`src/rtl/mrsc_pkg.sv`:
```
// MRSC code definitions shared by encoder and decoder: 4x4 data matrix protected by
// row, column, diagonal and anti-diagonal parities (16 check bits).
package mrsc_pkg;

    localparam int CODE_W = 32;
    localparam int DATA_W = 16;
    localparam int CHK_W  = 16;

    typedef logic [CODE_W-1:0] mrsc_code_t;
    typedef logic [DATA_W-1:0] mrsc_data_t;
    typedef logic [CHK_W-1:0]  mrsc_syn_t;

    typedef struct packed {
        mrsc_data_t data;
        logic       corrected;
        logic       uncorr;
    } mrsc_res_t;

    // Check-bit signature of data cell (r,c): one bit in each of the row [15:12],
    // column [11:8], diagonal [7:4] and anti-diagonal [3:0] groups.
    function automatic mrsc_syn_t mrsc_bit_syn(input int r, input int c);
        mrsc_syn_t s;
        s = '0;
        s[15 - r]                 = 1'b1;
        s[11 - c]                 = 1'b1;
        s[7 - ((r + c) % 4)]      = 1'b1;
        s[3 - ((c - r + 4) % 4)]  = 1'b1;
        return s;
    endfunction

    function automatic mrsc_syn_t mrsc_check(input mrsc_data_t d);
        mrsc_syn_t chk;
        chk = '0;
        for (int r = 0; r < 4; r++)
            for (int c = 0; c < 4; c++)
                if (d[15 - 4*r - c]) chk = chk ^ mrsc_bit_syn(r, c);
        return chk;
    endfunction

    // A lone syndrome bit is a check-bit error; an exact cell signature is a data
    // error; anything else cannot be attributed to a single flip.
    function automatic mrsc_res_t mrsc_correct(input mrsc_data_t d, input mrsc_syn_t s);
        mrsc_res_t res;
        logic      found;
        res.data      = d;
        res.corrected = 1'b0;
        res.uncorr    = 1'b0;
        found         = 1'b0;
        if (s != '0) begin
            if ((s & (s - mrsc_syn_t'(1))) == '0) begin
                found = 1'b1;
            end else begin
                for (int r = 0; r < 4; r++)
                    for (int c = 0; c < 4; c++)
                        if (s == mrsc_bit_syn(r, c)) begin
                            res.data[15 - 4*r - c] = ~d[15 - 4*r - c];
                            found = 1'b1;
                        end
            end
            res.corrected = found;
            res.uncorr    = ~found;
        end
        return res;
    endfunction

endpackage

```
`src/rtl/mrsc_syndrome.sv`:
```
// Combinational syndrome calculation feeding the decoder's first pipeline stage.
module mrsc_syndrome
    import mrsc_pkg::*;
(
    input  mrsc_code_t code,
    output mrsc_data_t data,
    output mrsc_syn_t  syn
);

    assign data = code[CODE_W-1:CHK_W];
    assign syn  = code[CHK_W-1:0] ^ mrsc_check(code[CODE_W-1:CHK_W]);

endmodule

```
`src/rtl/mrsc_decoder.sv`:
```
// Two-stage MRSC decoder (syndrome, correct) with valid/ready on both sides.
// Define MRSC_DEC_STATS_EN to add saturating corrected/uncorrectable counters.
module mrsc_decoder
    import mrsc_pkg::*;
#(
    parameter int CNT_W = 16
) (
    input  logic              clk,
    input  logic              rst_n,
    input  logic              in_valid,
    output logic              in_ready,
    input  logic [31:0]       in_code,
    output logic              out_valid,
    input  logic              out_ready,
    output logic [15:0]       out_data,
    output logic              out_corrected,
    output logic              out_uncorr
`ifdef MRSC_DEC_STATS_EN
    ,
    output logic [CNT_W-1:0]  corr_cnt,
    output logic [CNT_W-1:0]  uncorr_cnt
`endif
);

    localparam int STAGES = 2;

    // vld_pipe[0] is the accept strobe; [1] is S1, [2] is the output stage.
    logic [STAGES:0] vld_pipe;
    mrsc_data_t      s1_data, syn_data;
    mrsc_syn_t       s1_syn, syn_val;
    mrsc_res_t       res;
    logic            s2_free;

    mrsc_syndrome u_syndrome (
        .code (in_code),
        .data (syn_data),
        .syn  (syn_val)
    );

    assign s2_free     = !vld_pipe[2] || out_ready;
    assign in_ready    = s2_free || !vld_pipe[1];
    assign vld_pipe[0] = in_valid && in_ready;
    assign res         = mrsc_correct(s1_data, s1_syn);
    assign out_valid   = vld_pipe[2];

    always_ff @(posedge clk or negedge rst_n) begin
        if (!rst_n) begin
            vld_pipe[STAGES:1] <= '0;
            s1_data            <= '0;
            s1_syn             <= '0;
            out_data           <= '0;
            out_corrected      <= 1'b0;
            out_uncorr         <= 1'b0;
        end else begin
            if (in_ready) begin
                vld_pipe[1] <= vld_pipe[0];
                if (vld_pipe[0]) begin
                    s1_data <= syn_data;
                    s1_syn  <= syn_val;
                end
            end
            // Output registers only reload on a free slot, so they hold while stalled.
            if (s2_free) begin
                vld_pipe[2] <= vld_pipe[1];
                if (vld_pipe[1]) begin
                    out_data      <= res.data;
                    out_corrected <= res.corrected;
                    out_uncorr    <= res.uncorr;
                end
            end
        end
    end

`ifdef MRSC_DEC_STATS_EN
    always_ff @(posedge clk or negedge rst_n) begin
        if (!rst_n) begin
            corr_cnt   <= '0;
            uncorr_cnt <= '0;
        end else if (out_valid && out_ready) begin
            if (out_corrected && corr_cnt != '1)   corr_cnt   <= corr_cnt + 1'b1;
            if (out_uncorr && uncorr_cnt != '1)    uncorr_cnt <= uncorr_cnt + 1'b1;
        end
    end
`endif

endmodule

```
`config.mk`:
```
export PLATFORM = asap7
export DESIGN_NAME = mrsc_decoder
export DESIGN_NICKNAME = d
export VERILOG_FILES = /design/src/rtl/mrsc_pkg.sv /design/src/rtl/mrsc_syndrome.sv /design/src/rtl/mrsc_decoder.sv
export SDC_FILE = /design/constraint.sdc
export NUM_CORES = 1
export LEC_CHECK = 0
export BUFFER_PORTS_ARGS = -buffer_cell BUFx2_ASAP7_75t_R
export CAP_MARGIN = 20
export CORE_MARGIN = 1
export CORE_UTILIZATION = 35
export CORNER = TC
export DETAILED_ROUTE_END_ITERATION = 7
export SETUP_SLACK_MARGIN = 30.0
export SYNTH_ARGS = -nofsm -noshare
export SYNTH_HDL_FRONTEND = slang
export SYNTH_SLANG_ARGS = --single-unit
```
`constraint.sdc`:
```
# times in ps, capacitances in fF
create_clock -name clk -period 640 [get_ports clk]
set_input_delay 128 -clock clk [delete_from_list [all_inputs] [get_ports clk]]
set_output_delay 128 -clock clk [all_outputs]
set_load 2 [all_outputs]
```
# --- Word-level counts from Yosys, hierarchy flattened ---
# Cells that the tools add are included.
totals:
  reg_bits: 52
  elab_cells: 119
  out_inout_bits: 20
classes:
  n_addsub: 1
  n_eq_ne: 16
  n_reduce_logical: 9
  muxes: 52
  bitwise: 34
op_table:
  columns: ["operator", "count"]
  rows:
  - ["$mux W16", 5]
  - ["$eq A16 B13 Y1 const B", 4]
  - ["$eq A16 B14 Y1 const B", 4]
  - ["$eq A16 B15 Y1 const B", 4]
  - ["$eq A16 B16 Y1 const B", 4]
  - ["$mux W15", 4]
  - ["$not A4 Y4", 15]
  - ["$mux W14", 4]
  - ["$mux W13", 4]
  - ["$mux W1", 34]
  - ["$mux W18", 1]
  - ["$not A1 Y1", 17]
  - ["$and A16 B16 Y16", 1]
  - ["$logic_not A16 Y1", 1]
  - ["$reduce_bool A16 Y1", 1]
  - ["$sub A16 B1 Y16 const B", 1]
  - ["$xor A16 B16 Y16", 1]
  - ["$reduce_and A2 Y1", 2]
  - ["$logic_not A1 Y1", 2]
  - ["$logic_or A1 B1 Y1", 2]
  - ["$logic_and A1 B1 Y1", 1]

# --- Depth between registers and ports, before layout ---
# Gate-level depths: netlist (run 1).
logic_depth:
  word_depth: 32
  mapped_depth: 8
  mapped_depth_nobuf: 7

# --- Modules after synthesis ---
# Synthesis (run 1) repeated with hierarchy kept, for this count alone.
hier_totals:
  cells_unflattened: 365
  hier_area_um2: 52.648
modules_own_cells:
  columns: ["mod", "n_inst", "cells_each", "area_per_inst_um2", "seq_area_each_um2"]
  rows:
  - ["mrsc_decoder", 1, 293, 41.918, 19.712]
  - ["mrsc_syndrome", 1, 72, 10.731, 0.000]

# --- Least setup slack after synthesis (run 1) ---
# OpenSTA, ideal clock, no wires.
synth_path:
  path_kind: "register to register"
  startpoint: "reg s1_syn[1]"
  endpoint: "reg out_corrected"
  arrival_ps: 311.7
  setup_ps: 19.7
  setup_slack_ps: 308.6
  path_stages_with_launch: 8
  path_buffers: 0
  required_time_ps: 620.3
  path_cell_list: "DFFASRHQNx1 > AND4x2 > AND5x2 > AND3x1 > OA211x2 > AND5x1 > OR5x1 > OA211x2"
synth_between:
  elab_chain_cells: 20
synth_rtl:
  columns: ["item", "line_no", "rtl"]
  rows:
  - ["start, declared", "mrsc_decoder.sv:30", "mrsc_syn_t s1_syn, syn_val;"]
  - ["start signal, assigned", "mrsc_decoder.sv:59", "s1_syn <= syn_val;"]
  - ["$eq A16 B16 Y1", "mrsc_pkg.sv:55", "if (s == mrsc_bit_syn(r, c)) begin"]
  - ["$mux W1 (16 in a row)", "mrsc_pkg.sv:55", null]
  - ["$mux W1", "mrsc_pkg.sv:50", "if ((s & (s - mrsc_syn_t'(1))) == '0) begin"]
  - ["$mux W1", "mrsc_pkg.sv:49", "if (s != '0) begin"]
  - ["$mux W18 *", "mrsc_pkg.sv:49", null]
  - ["end signal, assigned", "mrsc_decoder.sv:67", "out_corrected <= res.corrected;"]
  - ["end, declared", "mrsc_decoder.sv:16", "output logic out_corrected,"]
# Mark *: on every way between the ends. The rest lies on a longest branch, timed or not. The select of a mux whose other input is x is not followed.
# A chain may end at the register's enable or synchronous reset.

# --- Final worst setup path (run 1) ---
layout_path:
  startpoint: "reg s1_syn[4]"
  endpoint: "reg out_corrected"
# The elaborated chain is that of the path after synthesis.

==> flow_summary.yaml, run 1 <==
drt:
  antenna_nets_post_route: 0
  via_per_inst: 6.09
  drc: 0
  drt-total-wl_microns: 948
  detailedRoute.firstIterationViolations: 91
  vias: 3230
  count_of_tritonroute_iterations_in_the_first_routing_pass: 4
  routed_wire_length_per_instance_microns: 1.79
grt:
  grt_pass1_vias: 3026
  grt_start_max_net_pins: 53
  globalRoute.totalOverflow: 0
  grt_use_total_pct: 6.00
  grt_first_pass_wirelength_microns: 1520
power_and_ir_drop:
  static-leakage-power_nw: 35.5
  power_w: 0.000305
  ir_worst_vdd_mv: 1.20
  pwr_density_cell_nw_per_um2: 5210
cts:
  numCtsBuffers: 5
  cts.hold.buffers_added: 0
  cts_sinks: 52
  cts_setup_buffers: 0
  tritoncts: "done"
  clock_latency_ps: 60
  cts_buffer_depth: 2
  clock-root-buffer: "BUFx4_ASAP7_75t_R"
  clkSlewWorstSetupHoldPaths_ps: 29
  cts.repair.resized: 0
  ctsHtreeMaxLevel: 2
synth:
  synthesis.instances: 347
  synth-seq-cells: 52
  synth_async_sr_flop_share_pct: 100
  post_synth_num_cell_types: 27
  ys_dominant_reg_cell: "DFFASRHQNx1_ASAP7_75t_R"
  ys_seq_area_share_pct: 38.9
  synthesis.yosys.warnings: 1
  post_synth_instance_area_sq_um: 50.7
  synth.avg_cell_area_sq_um: 0.146
place:
  place.detailed.hpwl_microns: 744
  port-buffer-count: 55
  gp_routability_congestion: 0.561
  place.detailed.instances: 522
critical_path:
  worst-path-max-fanout: 9
  worst_ep_required_time_ps: 684
  timing.setup.critical_path_class: "register to register"
  capturing_element_type_of_the_critical_path: "register"
  reg2reg_setup_slack_ps: 279
  timing.reg2reg.worst_path_depth: 7
  arrival_ps: 405
  worstReg2RegStart: "s1_syn[4]"
  crit_path_start_kind: "register"
  reg2reg_to: "out_corrected"
die:
  dieWidth_microns: 14.0
  top_level_ports: 56
  design.die.area_sq_um: 197
  initial_utilization_pct: 35.6
  dieHeight_microns: 14.0
  fp-row-count: 44
  coreArea_sq_um: 142
sta:
  report.final.hold_viol_count: 0
  period_needed_ps: 361
  fmax_ghz: 2.77
  setup-tns-final_ps: 0
  rsz0062_at_grt: "false"
  final.hold.worst_slack_ps: 55.0
  clock-skew-final_ps: 4.31
  setup_viol_count_final: 0
  timing.final.crit_share_pct: 56.4
  tightest_slew_ps: 240
  timing.max_slew.rel_slack_pct: 25.1
  number_of_max_slew_violations_in_the_final_report: 0
worst_hold_path:
  hold_path_startpoint: "out_uncorr"
  timing.hold.worst_endpoint: "out_uncorr"
  worstHoldPathType: "register to register"
  whs_path_depth: 1
cells_and_area:
  areaGrowthSynthToFinish_pct: 15.2
  multi_input_area_sq_um: 27.1
  mostFrequentLayoutCell: "XNOR2x2_ASAP7_75t_R"
  final_cell_mix: "XNOR2x2_ASAP7_75t_R (72), BUFx2_ASAP7_75t_R (55), DFFASRHQNx1_ASAP7_75t_R (52), TIEHIx1_ASAP7_75t_R (52), AO21x1_ASAP7_75t_R (50)"
  final-instance-count-excl-fill: 530
  diodes: 0
  final_layout_size_suffix_gt1_share_pct: 34.2
  layout_filler_cell_count: 728
  finalCoreUtilization_pct: 41.0
  layout.nets: 477
  sequential_cell_area_sq_um: 19.7
flow_run:
  max_cap_viols: 0
run_status:
  run_status: "complete, no violations"
## routing by layer
metal	up-vias	wire length, microns	track usage [%]
M2	1758	408	14.3
M6	0	0	0
M1	1285	-	-
M5	0	26	1.61
M4	29	78	2.35
M3	158	434	11.2
M7	-	0	0
## kinds of logic after synthesis
group                     after synthesis  share of synthesized area [%]
AOI/OAI and AO/OA                      62                           11.6
xor gates and xnor gates               72                           22.8
buffers and inverters                  60                           7.56
DFF                                    52                           38.9
other                                   1                         0.0862
and+or+nand+nor                       100                           19.1
## metrics by stage
step           instance area, sq um  worst slack, ps
3_5_place_dp                   57.6              236
2_1_floorplan                  53.0              309
3_3_place_gp                   57.6              241
6_report                       58.5              279
4_1_cts                        58.5              280
5_1_grt                        58.5              268
## power breakdown
group / leakage (nW) / switching, W / internal [W]
registers: 8.96 / 0.0000287 / 0.000105
logic: 25.5 / 0.0000506 / 0.0000673
clock network: 1.04 / 0.0000321 / 0.0000211
## critical path, stage by stage, from the launching register on
cell                     delay (ps)
DFFASRHQNx1_ASAP7_75t_R          90
AND4x2_ASAP7_75t_R               53
AND5x2_ASAP7_75t_R               45
AND3x1_ASAP7_75t_R               29
OA211x2_ASAP7_75t_R              27
AND5x1_ASAP7_75t_R               41
OR5x1_ASAP7_75t_R                29
OA211x2_ASAP7_75t_R              29
## worst max path at each step
| stage | startpoint | endpoint | slack, ps | cells after the start |
|---|---|---|---|---|
| floorplan | s1_syn[1] | out_corrected | 309 | 7 |
| detailed placement | out_ready | s1_data[4] | 236 | 6 |
| CTS | s1_syn[4] | out_corrected | 280 | 7 |
| global placement | out_ready | s1_data[0] | 241 | 6 |
| finish | s1_syn[4] | out_corrected | 279 | 7 |
| global route | s1_syn[4] | out_corrected | 268 | 7 |
## synth_stat cells, drive strengths merged (3+ instances only)
master | instances | area [sq um]
AO21 | 50 | 4.37
DFFASRHQN | 52 | 19.7
BUF | 21 | 2.13
INV | 39 | 1.71
NOR2 | 49 | 4.29
AND3 | 3 | 0.262
AND5 | 3 | 0.525
XNOR2 | 72 | 11.5
OR4 | 4 | 0.408
AND4 | 35 | 3.66
## sequential cells by signal, summed over array words and instances, names as in the netlist
register and count:
out_data 16, s1_data 16, s1_syn 16, out_corrected 1
out_uncorr 1, out_valid 1, vld_pipe 1
## final cells by class
type | instances | share of cell area, %
Clock buffer | 6 | 1.17
Timing Repair Buffer | 57 | 7.16
Sequential cell | 52 | 33.7
Clock inverter | 2 | 0.299
Multi-Input combinational cell | 234 | 46.4
Tap cell | 88 | 4.39
Inverter | 39 | 2.92
Tie cell | 52 | 3.89
(Power assumes the default switching activity.)
==> run 2, diff against run 1 <==
--- a/config.mk
+++ b/config.mk
@@ -5,6 +5,7 @@
 export SDC_FILE = /design/constraint.sdc
 export NUM_CORES = 1
 export LEC_CHECK = 0
+export ABC_AREA = 1
 export BUFFER_PORTS_ARGS = -buffer_cell BUFx2_ASAP7_75t_R
 export CAP_MARGIN = 20
 export CORE_MARGIN = 1
==> constraint.sdc (replaced) <==
# times in ps, capacitances in fF
create_clock -name clk -period 370 [get_ports clk]
set_input_delay 74 -clock clk [delete_from_list [all_inputs] [get_ports clk]]
set_output_delay 74 -clock clk [all_outputs]
set_load 2 [all_outputs]
==> flow_summary.yaml, run 2 <==
sta:
  period_needed_ps: 313
  report.final.hold_viol_count: 0
  tightest_slew_ps: 266
  timing.final.crit_share_pct: 84.5
  number_of_max_slew_violations_in_the_final_report: 0
  timing.max_slew.rel_slack_pct: 17.0
  rsz0062_at_grt: "false"
  setup-tns-final_ps: 0
  fmax_ghz: 3.20
  setup_viol_count_final: 0
  clock-skew-final_ps: 4.74
cells_and_area:
  mostFrequentLayoutCell: "NOR2x1_ASAP7_75t_R"
  areaGrowthSynthToFinish_pct: 12.4
  final_cell_mix: "NOR2x1_ASAP7_75t_R (137), NAND2x1_ASAP7_75t_R (86), BUFx2_ASAP7_75t_R (55)"
  reg.largest.list: "out_data: 16 flops, s1_data: 16 flops, s1_syn: 16 flops"
  layout.nets: 670
  final_layout_size_suffix_gt1_share_pct: 28.7
  design_area_sq_um: 76.3
  diodes: 0
cts:
  clkSlewWorstSetupHoldPaths_ps: 33
  clock-root-buffer: "BUFx4_ASAP7_75t_R"
  cts.repair.resized: 0
  numCtsBuffers: 5
  cts_buffer_depth: 2
  clock_latency_ps: 62
  cts.hold.buffers_added: 0
  tritoncts: "done"
  ctsHtreeMaxLevel: 2
  cts_setup_buffers: 0
  cts_sinks: 52
critical_path:
  timing.setup.critical_path_class: "register to register"
  capturing_element_type_of_the_critical_path: "register"
  reg2reg_setup_slack_ps: 57
  arrival_ps: 357
  worst_ep_required_time_ps: 414
  worst-path-max-fanout: 7
  timing.reg2reg.worst_path_depth: 9
  crit_path_start_kind: "register"
synth:
  synth_async_sr_flop_share_pct: 100
  synth_top_cells_by_count: "NOR2x1_ASAP7_75t_R (137), NAND2x1_ASAP7_75t_R (86), DFFASRHQNx1_ASAP7_75t_R (52), INVx1_ASAP7_75t_R (49), AO21x1_ASAP7_75t_R (48)"
  synth-seq-cells: 52
  ys_dominant_reg_cell: "DFFASRHQNx1_ASAP7_75t_R"
  synth_largest_area_cell: "DFFASRHQNx1_ASAP7_75t_R"
  synth_top_cells_by_area: "DFFASRHQNx1_ASAP7_75t_R (29%), NOR2x1_ASAP7_75t_R (18%), NAND2x1_ASAP7_75t_R (11%)"
  post_synth_instance_area_sq_um: 67.9
  ys_seq_area_share_pct: 29.0
  synthesis.instances: 537
  synthesis.yosys.warnings: 1
  synth.avg_cell_area_sq_um: 0.126
  yosysTopAreaCellShare_pct: 29.0
  synthMostInstantiatedCell: "NOR2x1_ASAP7_75t_R"
  post_synth_num_cell_types: 26
drt:
  routed_wire_length_per_instance_microns: 1.76
  via_per_inst: 5.87
  count_of_tritonroute_iterations_in_the_first_routing_pass: 2
  drt-total-wl_microns: 1300
  detailedRoute.firstIterationViolations: 120
  vias: 4326
  drc: 0
  antenna_nets_post_route: 0
worst_hold_path:
  whs_path_depth: 2
  worstHoldPathType: "input port to register"
die:
  fp-row-count: 51
  top_level_ports: 56
  dieHeight_microns: 15.9
  dieWidth_microns: 15.9
  design.die.area_sq_um: 254
  coreArea_sq_um: 191
  initial_utilization_pct: 35.5
grt:
  globalRoute.totalOverflow: 0
  grt_pass1_vias: 4128
  grt_use_total_pct: 6.61
  grt_first_pass_wirelength_microns: 2090
  grt_start_max_net_pins: 53
place:
  place.detailed.hpwl_microns: 1100
  port-buffer-count: 55
  placed_area_sq_um: 75.3
  gp_routability_congestion: 0.558
flow_run:
  max_cap_viols: 0
power_and_ir_drop:
  static-leakage-power_nw: 47.5
  ir_worst_vdd_mv: 2.19
  pwr_density_cell_nw_per_um2: 8570
run_status:
  run_status: "complete, no violations"
## run 2: cell count changes after synthesis, moves of 8 or more
cell,before,now
AND2x2_ASAP7_75t_R,1,9
INVx1_ASAP7_75t_R,39,49
XOR2x2_ASAP7_75t_R,0,45
OAI21x1_ASAP7_75t_R,2,13
NOR2x1_ASAP7_75t_R,49,137
AND4x1_ASAP7_75t_R,29,0
NAND2x1_ASAP7_75t_R,2,86
XNOR2x2_ASAP7_75t_R,72,28
NAND2x2_ASAP7_75t_R,0,14
## run 2: power by group
| group | leakage, nW | switching [W] | internal (W) |
|---|---|---|---|
| Sequential | 8.96 | 0.0000577 | 0.000180 |
| Clock | 1.00 | 0.0000622 | 0.0000304 |
| Combinational | 37.5 | 0.000182 | 0.000142 |
## run 2: final cells by class
type	instances	area (sq um)
Multi-Input combinational cell	405	43.0
Clock buffer	5	0.510
Fill cell	983	115
Sequential cell	52	19.7
Inverter	57	2.64
Timing Repair Buffer	61	4.65
Tie cell	52	2.27
Tap cell	102	2.97
Clock inverter	3	0.539
## run 2: final timing paths
check	to	from
min in group asynchronous	out_corrected	rst_n
min	out_valid	out_ready
max	out_uncorr	s1_syn[3]
min reg2reg	out_data[3]	out_data[3]
max reg2reg	out_uncorr	s1_syn[3]
max in group asynchronous	s1_syn[5]	rst_n
## run 2: routing by layer
| layer | up-vias | global-route usage [%] | wire (microns) |
|---|---|---|---|
| M5 | 0 | 1.33 | 30 |
| M4 | 27 | 1.99 | 100 |
| M2 | 2353 | 15.9 | 553 |
| M6 | 0 | 0 | 0 |
| M7 | - | 0 | 0 |
| M1 | 1760 | - | - |
| M3 | 186 | 12.9 | 616 |
## run 2: worst max-delay path, stage by stage (launching register included)
cell	delay, ps
DFFASRHQNx1_ASAP7_75t_R	96
NAND2x2_ASAP7_75t_R	47
NOR2x2_ASAP7_75t_R	36
NAND2x2_ASAP7_75t_R	28
INVx2_ASAP7_75t_R	10
AOI21x1_ASAP7_75t_R	13
NOR2x1_ASAP7_75t_R	17
NAND2x1_ASAP7_75t_R	16
OAI21x1_ASAP7_75t_R	12
OAI21x1_ASAP7_75t_R	17
## run 2: logic make-up (layout without fill, tap and decap cells)
family                 count (synthesis)  in the layout  share of synthesized area, %
other                                  1             52                        0.0644
AO/OA/AOI/OAI                         76             76                          11.2
buffers and inverters                 79            126                          7.54
XOR/XNOR                              73             73                          17.2
AND/OR/NAND/NOR                      256            256                          34.9
flip-flops                            52             52                          29.0
## run 2: stage by stage
| stage | hold WS, ps | power [W] | setup WS (ps) | utilization (%) | cells |
|---|---|---|---|---|---|
| 2_1_floorplan | 52.8 | 0.000533 | 95.0 | - | 588 |
| 3_3_place_gp | 57.1 | 0.000565 | 60.6 | 39.4 | 729 |
| 3_5_place_dp | 57.8 | 0.000568 | 57.9 | 39.4 | 729 |
| 4_1_cts | 17.2 | 0.000659 | 58.1 | 39.9 | 737 |
| 5_1_grt | 14.6 | 0.000683 | 43.3 | 39.9 | 737 |
| 6_report | 19.0 | 0.000654 | 57.4 | 39.9 | 737 |
==> run 3, diff against run 2 <==
==> constraint.sdc (replaced) <==
# times in ps, capacitances in fF
create_clock -name clk -period 290 [get_ports clk]
set_input_delay 58 -clock clk [delete_from_list [all_inputs] [get_ports clk]]
set_output_delay 58 -clock clk [all_outputs]
set_load 2 [all_outputs]
==> flow_summary.yaml, run 3 (synthesis results as in run 2) <==
sta:
  report.final.hold_viol_count: 0
  fmax_ghz: 3.58
  timing.final.crit_share_pct: 96.5
  rsz0062_at_grt: "true"
  setup_viol_count_final: 0
  final.hold.worst_slack_ps: 1.06
  clock-skew-final_ps: 4.48
  setup-tns-final_ps: 0
  period_needed_ps: 280
  number_of_max_slew_violations_in_the_final_report: 0
  timing.max_slew.rel_slack_pct: 67.2
  tightest_slew_ps: 105
power_and_ir_drop:
  power.combinational.fraction_pct: 59.5
  pwr-share-clk_pct: 12.3
  p_int_w: 0.000532
  pwr_density_cell_nw_per_um2: 11400
  switching_share_pct: 44.8
  ir_worst_vdd_mv: 3.15
  static-leakage-power_nw: 58.3
  seqPwrFrac_pct: 28.1
  power_w: 0.000963
  power_switching_w: 0.000431
cells_and_area:
  layout.nets: 733
  final-instance-count-excl-fill: 800
  final_layout_size_suffix_gt1_share_pct: 40.4
  final_cell_mix: "NOR2x1_ASAP7_75t_R (123), NAND2x1_ASAP7_75t_R (69), BUFx2_ASAP7_75t_R (55)"
  areaGrowthSynthToFinish_pct: 24.4
  diodes: 0
  finalCoreUtilization_pct: 44.2
  reg.largest.list: "out_data: 16 flops, s1_data: 16 flops, s1_syn: 16 flops"
  mostFrequentLayoutCell: "NOR2x1_ASAP7_75t_R"
flow_run:
  max_cap_viols: 0
place:
  port-buffer-count: 55
  gp_routability_congestion: 0.563
  place.detailed.instances: 754
  place.detailed.hpwl_microns: 1150
grt:
  grt_first_pass_wirelength_microns: 2180
  grt_use_total_pct: 6.93
  globalRoute.totalOverflow: 0
  grt_start_max_net_pins: 34
  grt_pass1_vias: 4400
die:
  design.die.area_sq_um: 254
  dieWidth_microns: 15.9
  coreArea_sq_um: 191
  initial_utilization_pct: 35.5
  top_level_ports: 56
  dieHeight_microns: 15.9
  fp-row-count: 51
cts:
  clkSlewWorstSetupHoldPaths_ps: 33
  tritoncts: "done"
  ctsHtreeMaxLevel: 2
  clock_latency_ps: 63
  cts_sinks: 52
  clock-root-buffer: "BUFx4_ASAP7_75t_R"
  numCtsBuffers: 5
  cts_buffer_depth: 2
critical_path:
  capturing_element_type_of_the_critical_path: "register"
  arrival_ps: 325
  crit_path_start_kind: "register"
  worst_ep_required_time_ps: 336
  timing.setup.critical_path_class: "register to register"
  worst-path-max-fanout: 4
drt:
  via_per_inst: 5.66
  detailedRoute.firstIterationViolations: 80
  antenna_nets_post_route: 0
  drt-total-wl_microns: 1400
  drc: 0
  vias: 4525
  count_of_tritonroute_iterations_in_the_first_routing_pass: 3
  routed_wire_length_per_instance_microns: 1.75
worst_hold_path:
  worstHoldPathType: "input port to async pin"
run_status:
  run_status: "complete, no violations"
## run 3: path summary, 6_finish.rpt
| check | startpoint | end | slack (ps) | depth (start not counted) |
|---|---|---|---|---|
| worst min register to register | out_data[3] | out_data[3] | 56 | 1 |
| max in group asynchronous | rst_n | s1_syn[6] | 207 | 2 |
| worst max-delay path | s1_syn[1] | out_corrected | 10 | 10 |
| worst min-delay path | rst_n | out_data[3] | 1 | 1 |
| worst max register to register | s1_syn[1] | out_corrected | 10 | 10 |
| min in group clk | in_valid | vld_pipe[1] | 11 | 2 |
## run 3: cell type report
type	instances	area [sq um]
Clock buffer	5	0.510
Clock inverter	3	0.321
Fill cell	979	107
Inverter	57	2.74
Multi-Input combinational cell	405	45.0
Sequential cell	52	19.7
Tap cell	102	2.97
Tie cell	52	2.27
Timing Repair Buffer	124	11.0
## run 3: through the flow
| stage | area (sq um) | setup WS (ps) |
|---|---|---|
| 5_1_grt | 84.5 | -1.73 |
| 6_report | 84.5 | 10.3 |
| 2_1_floorplan | 70.4 | 22.3 |
| 3_5_place_dp | 78.3 | 2.82 |
| 3_3_place_gp | 78.3 | 5.38 |
| 4_1_cts | 83.2 | 9.94 |
## run 3: critical path, stage by stage, from the launching register on
cell and delay [ps]:
DFFASRHQNx1_ASAP7_75t_R 83, BUFx3_ASAP7_75t_R 30, AND2x2_ASAP7_75t_R 28, NAND2x2_ASAP7_75t_R 14
NOR2x1_ASAP7_75t_R 17, NAND2x1_ASAP7_75t_R 15, NAND2x1_ASAP7_75t_R 17, NOR2x1_ASAP7_75t_R 14
NAND2x1_ASAP7_75t_R 15, NOR2x1_ASAP7_75t_R 16, AOI21x1_ASAP7_75t_R 13
## run 3: repair_timing
item,CTS,global route
pin swaps,30,21
hold endpoints to repair,1,0
setup buffers,28,9
hold buffers,1,0
resized for setup,25,10
endpoints found under the setup margin,49,41
## run 3: per-layer routing
layer	up-vias	track usage, %	wire (microns)
M1	1886	-	-
M2	2469	16.2	590
M3	146	14.3	699
M4	24	2.05	88
M5	0	1.02	20
M6	0	0	0
M7	-	0	0
## run 3: power groups by stage
stage,sequential (W),clock (W),combinational [W]
detailed placement,0.000285,0,0.000487
global placement,0.000284,0,0.000484
CTS,0.000272,0.000121,0.000558
floorplan,0.000265,0,0.000420
finish,0.000271,0.000119,0.000574
global route,0.000274,0.000126,0.000600
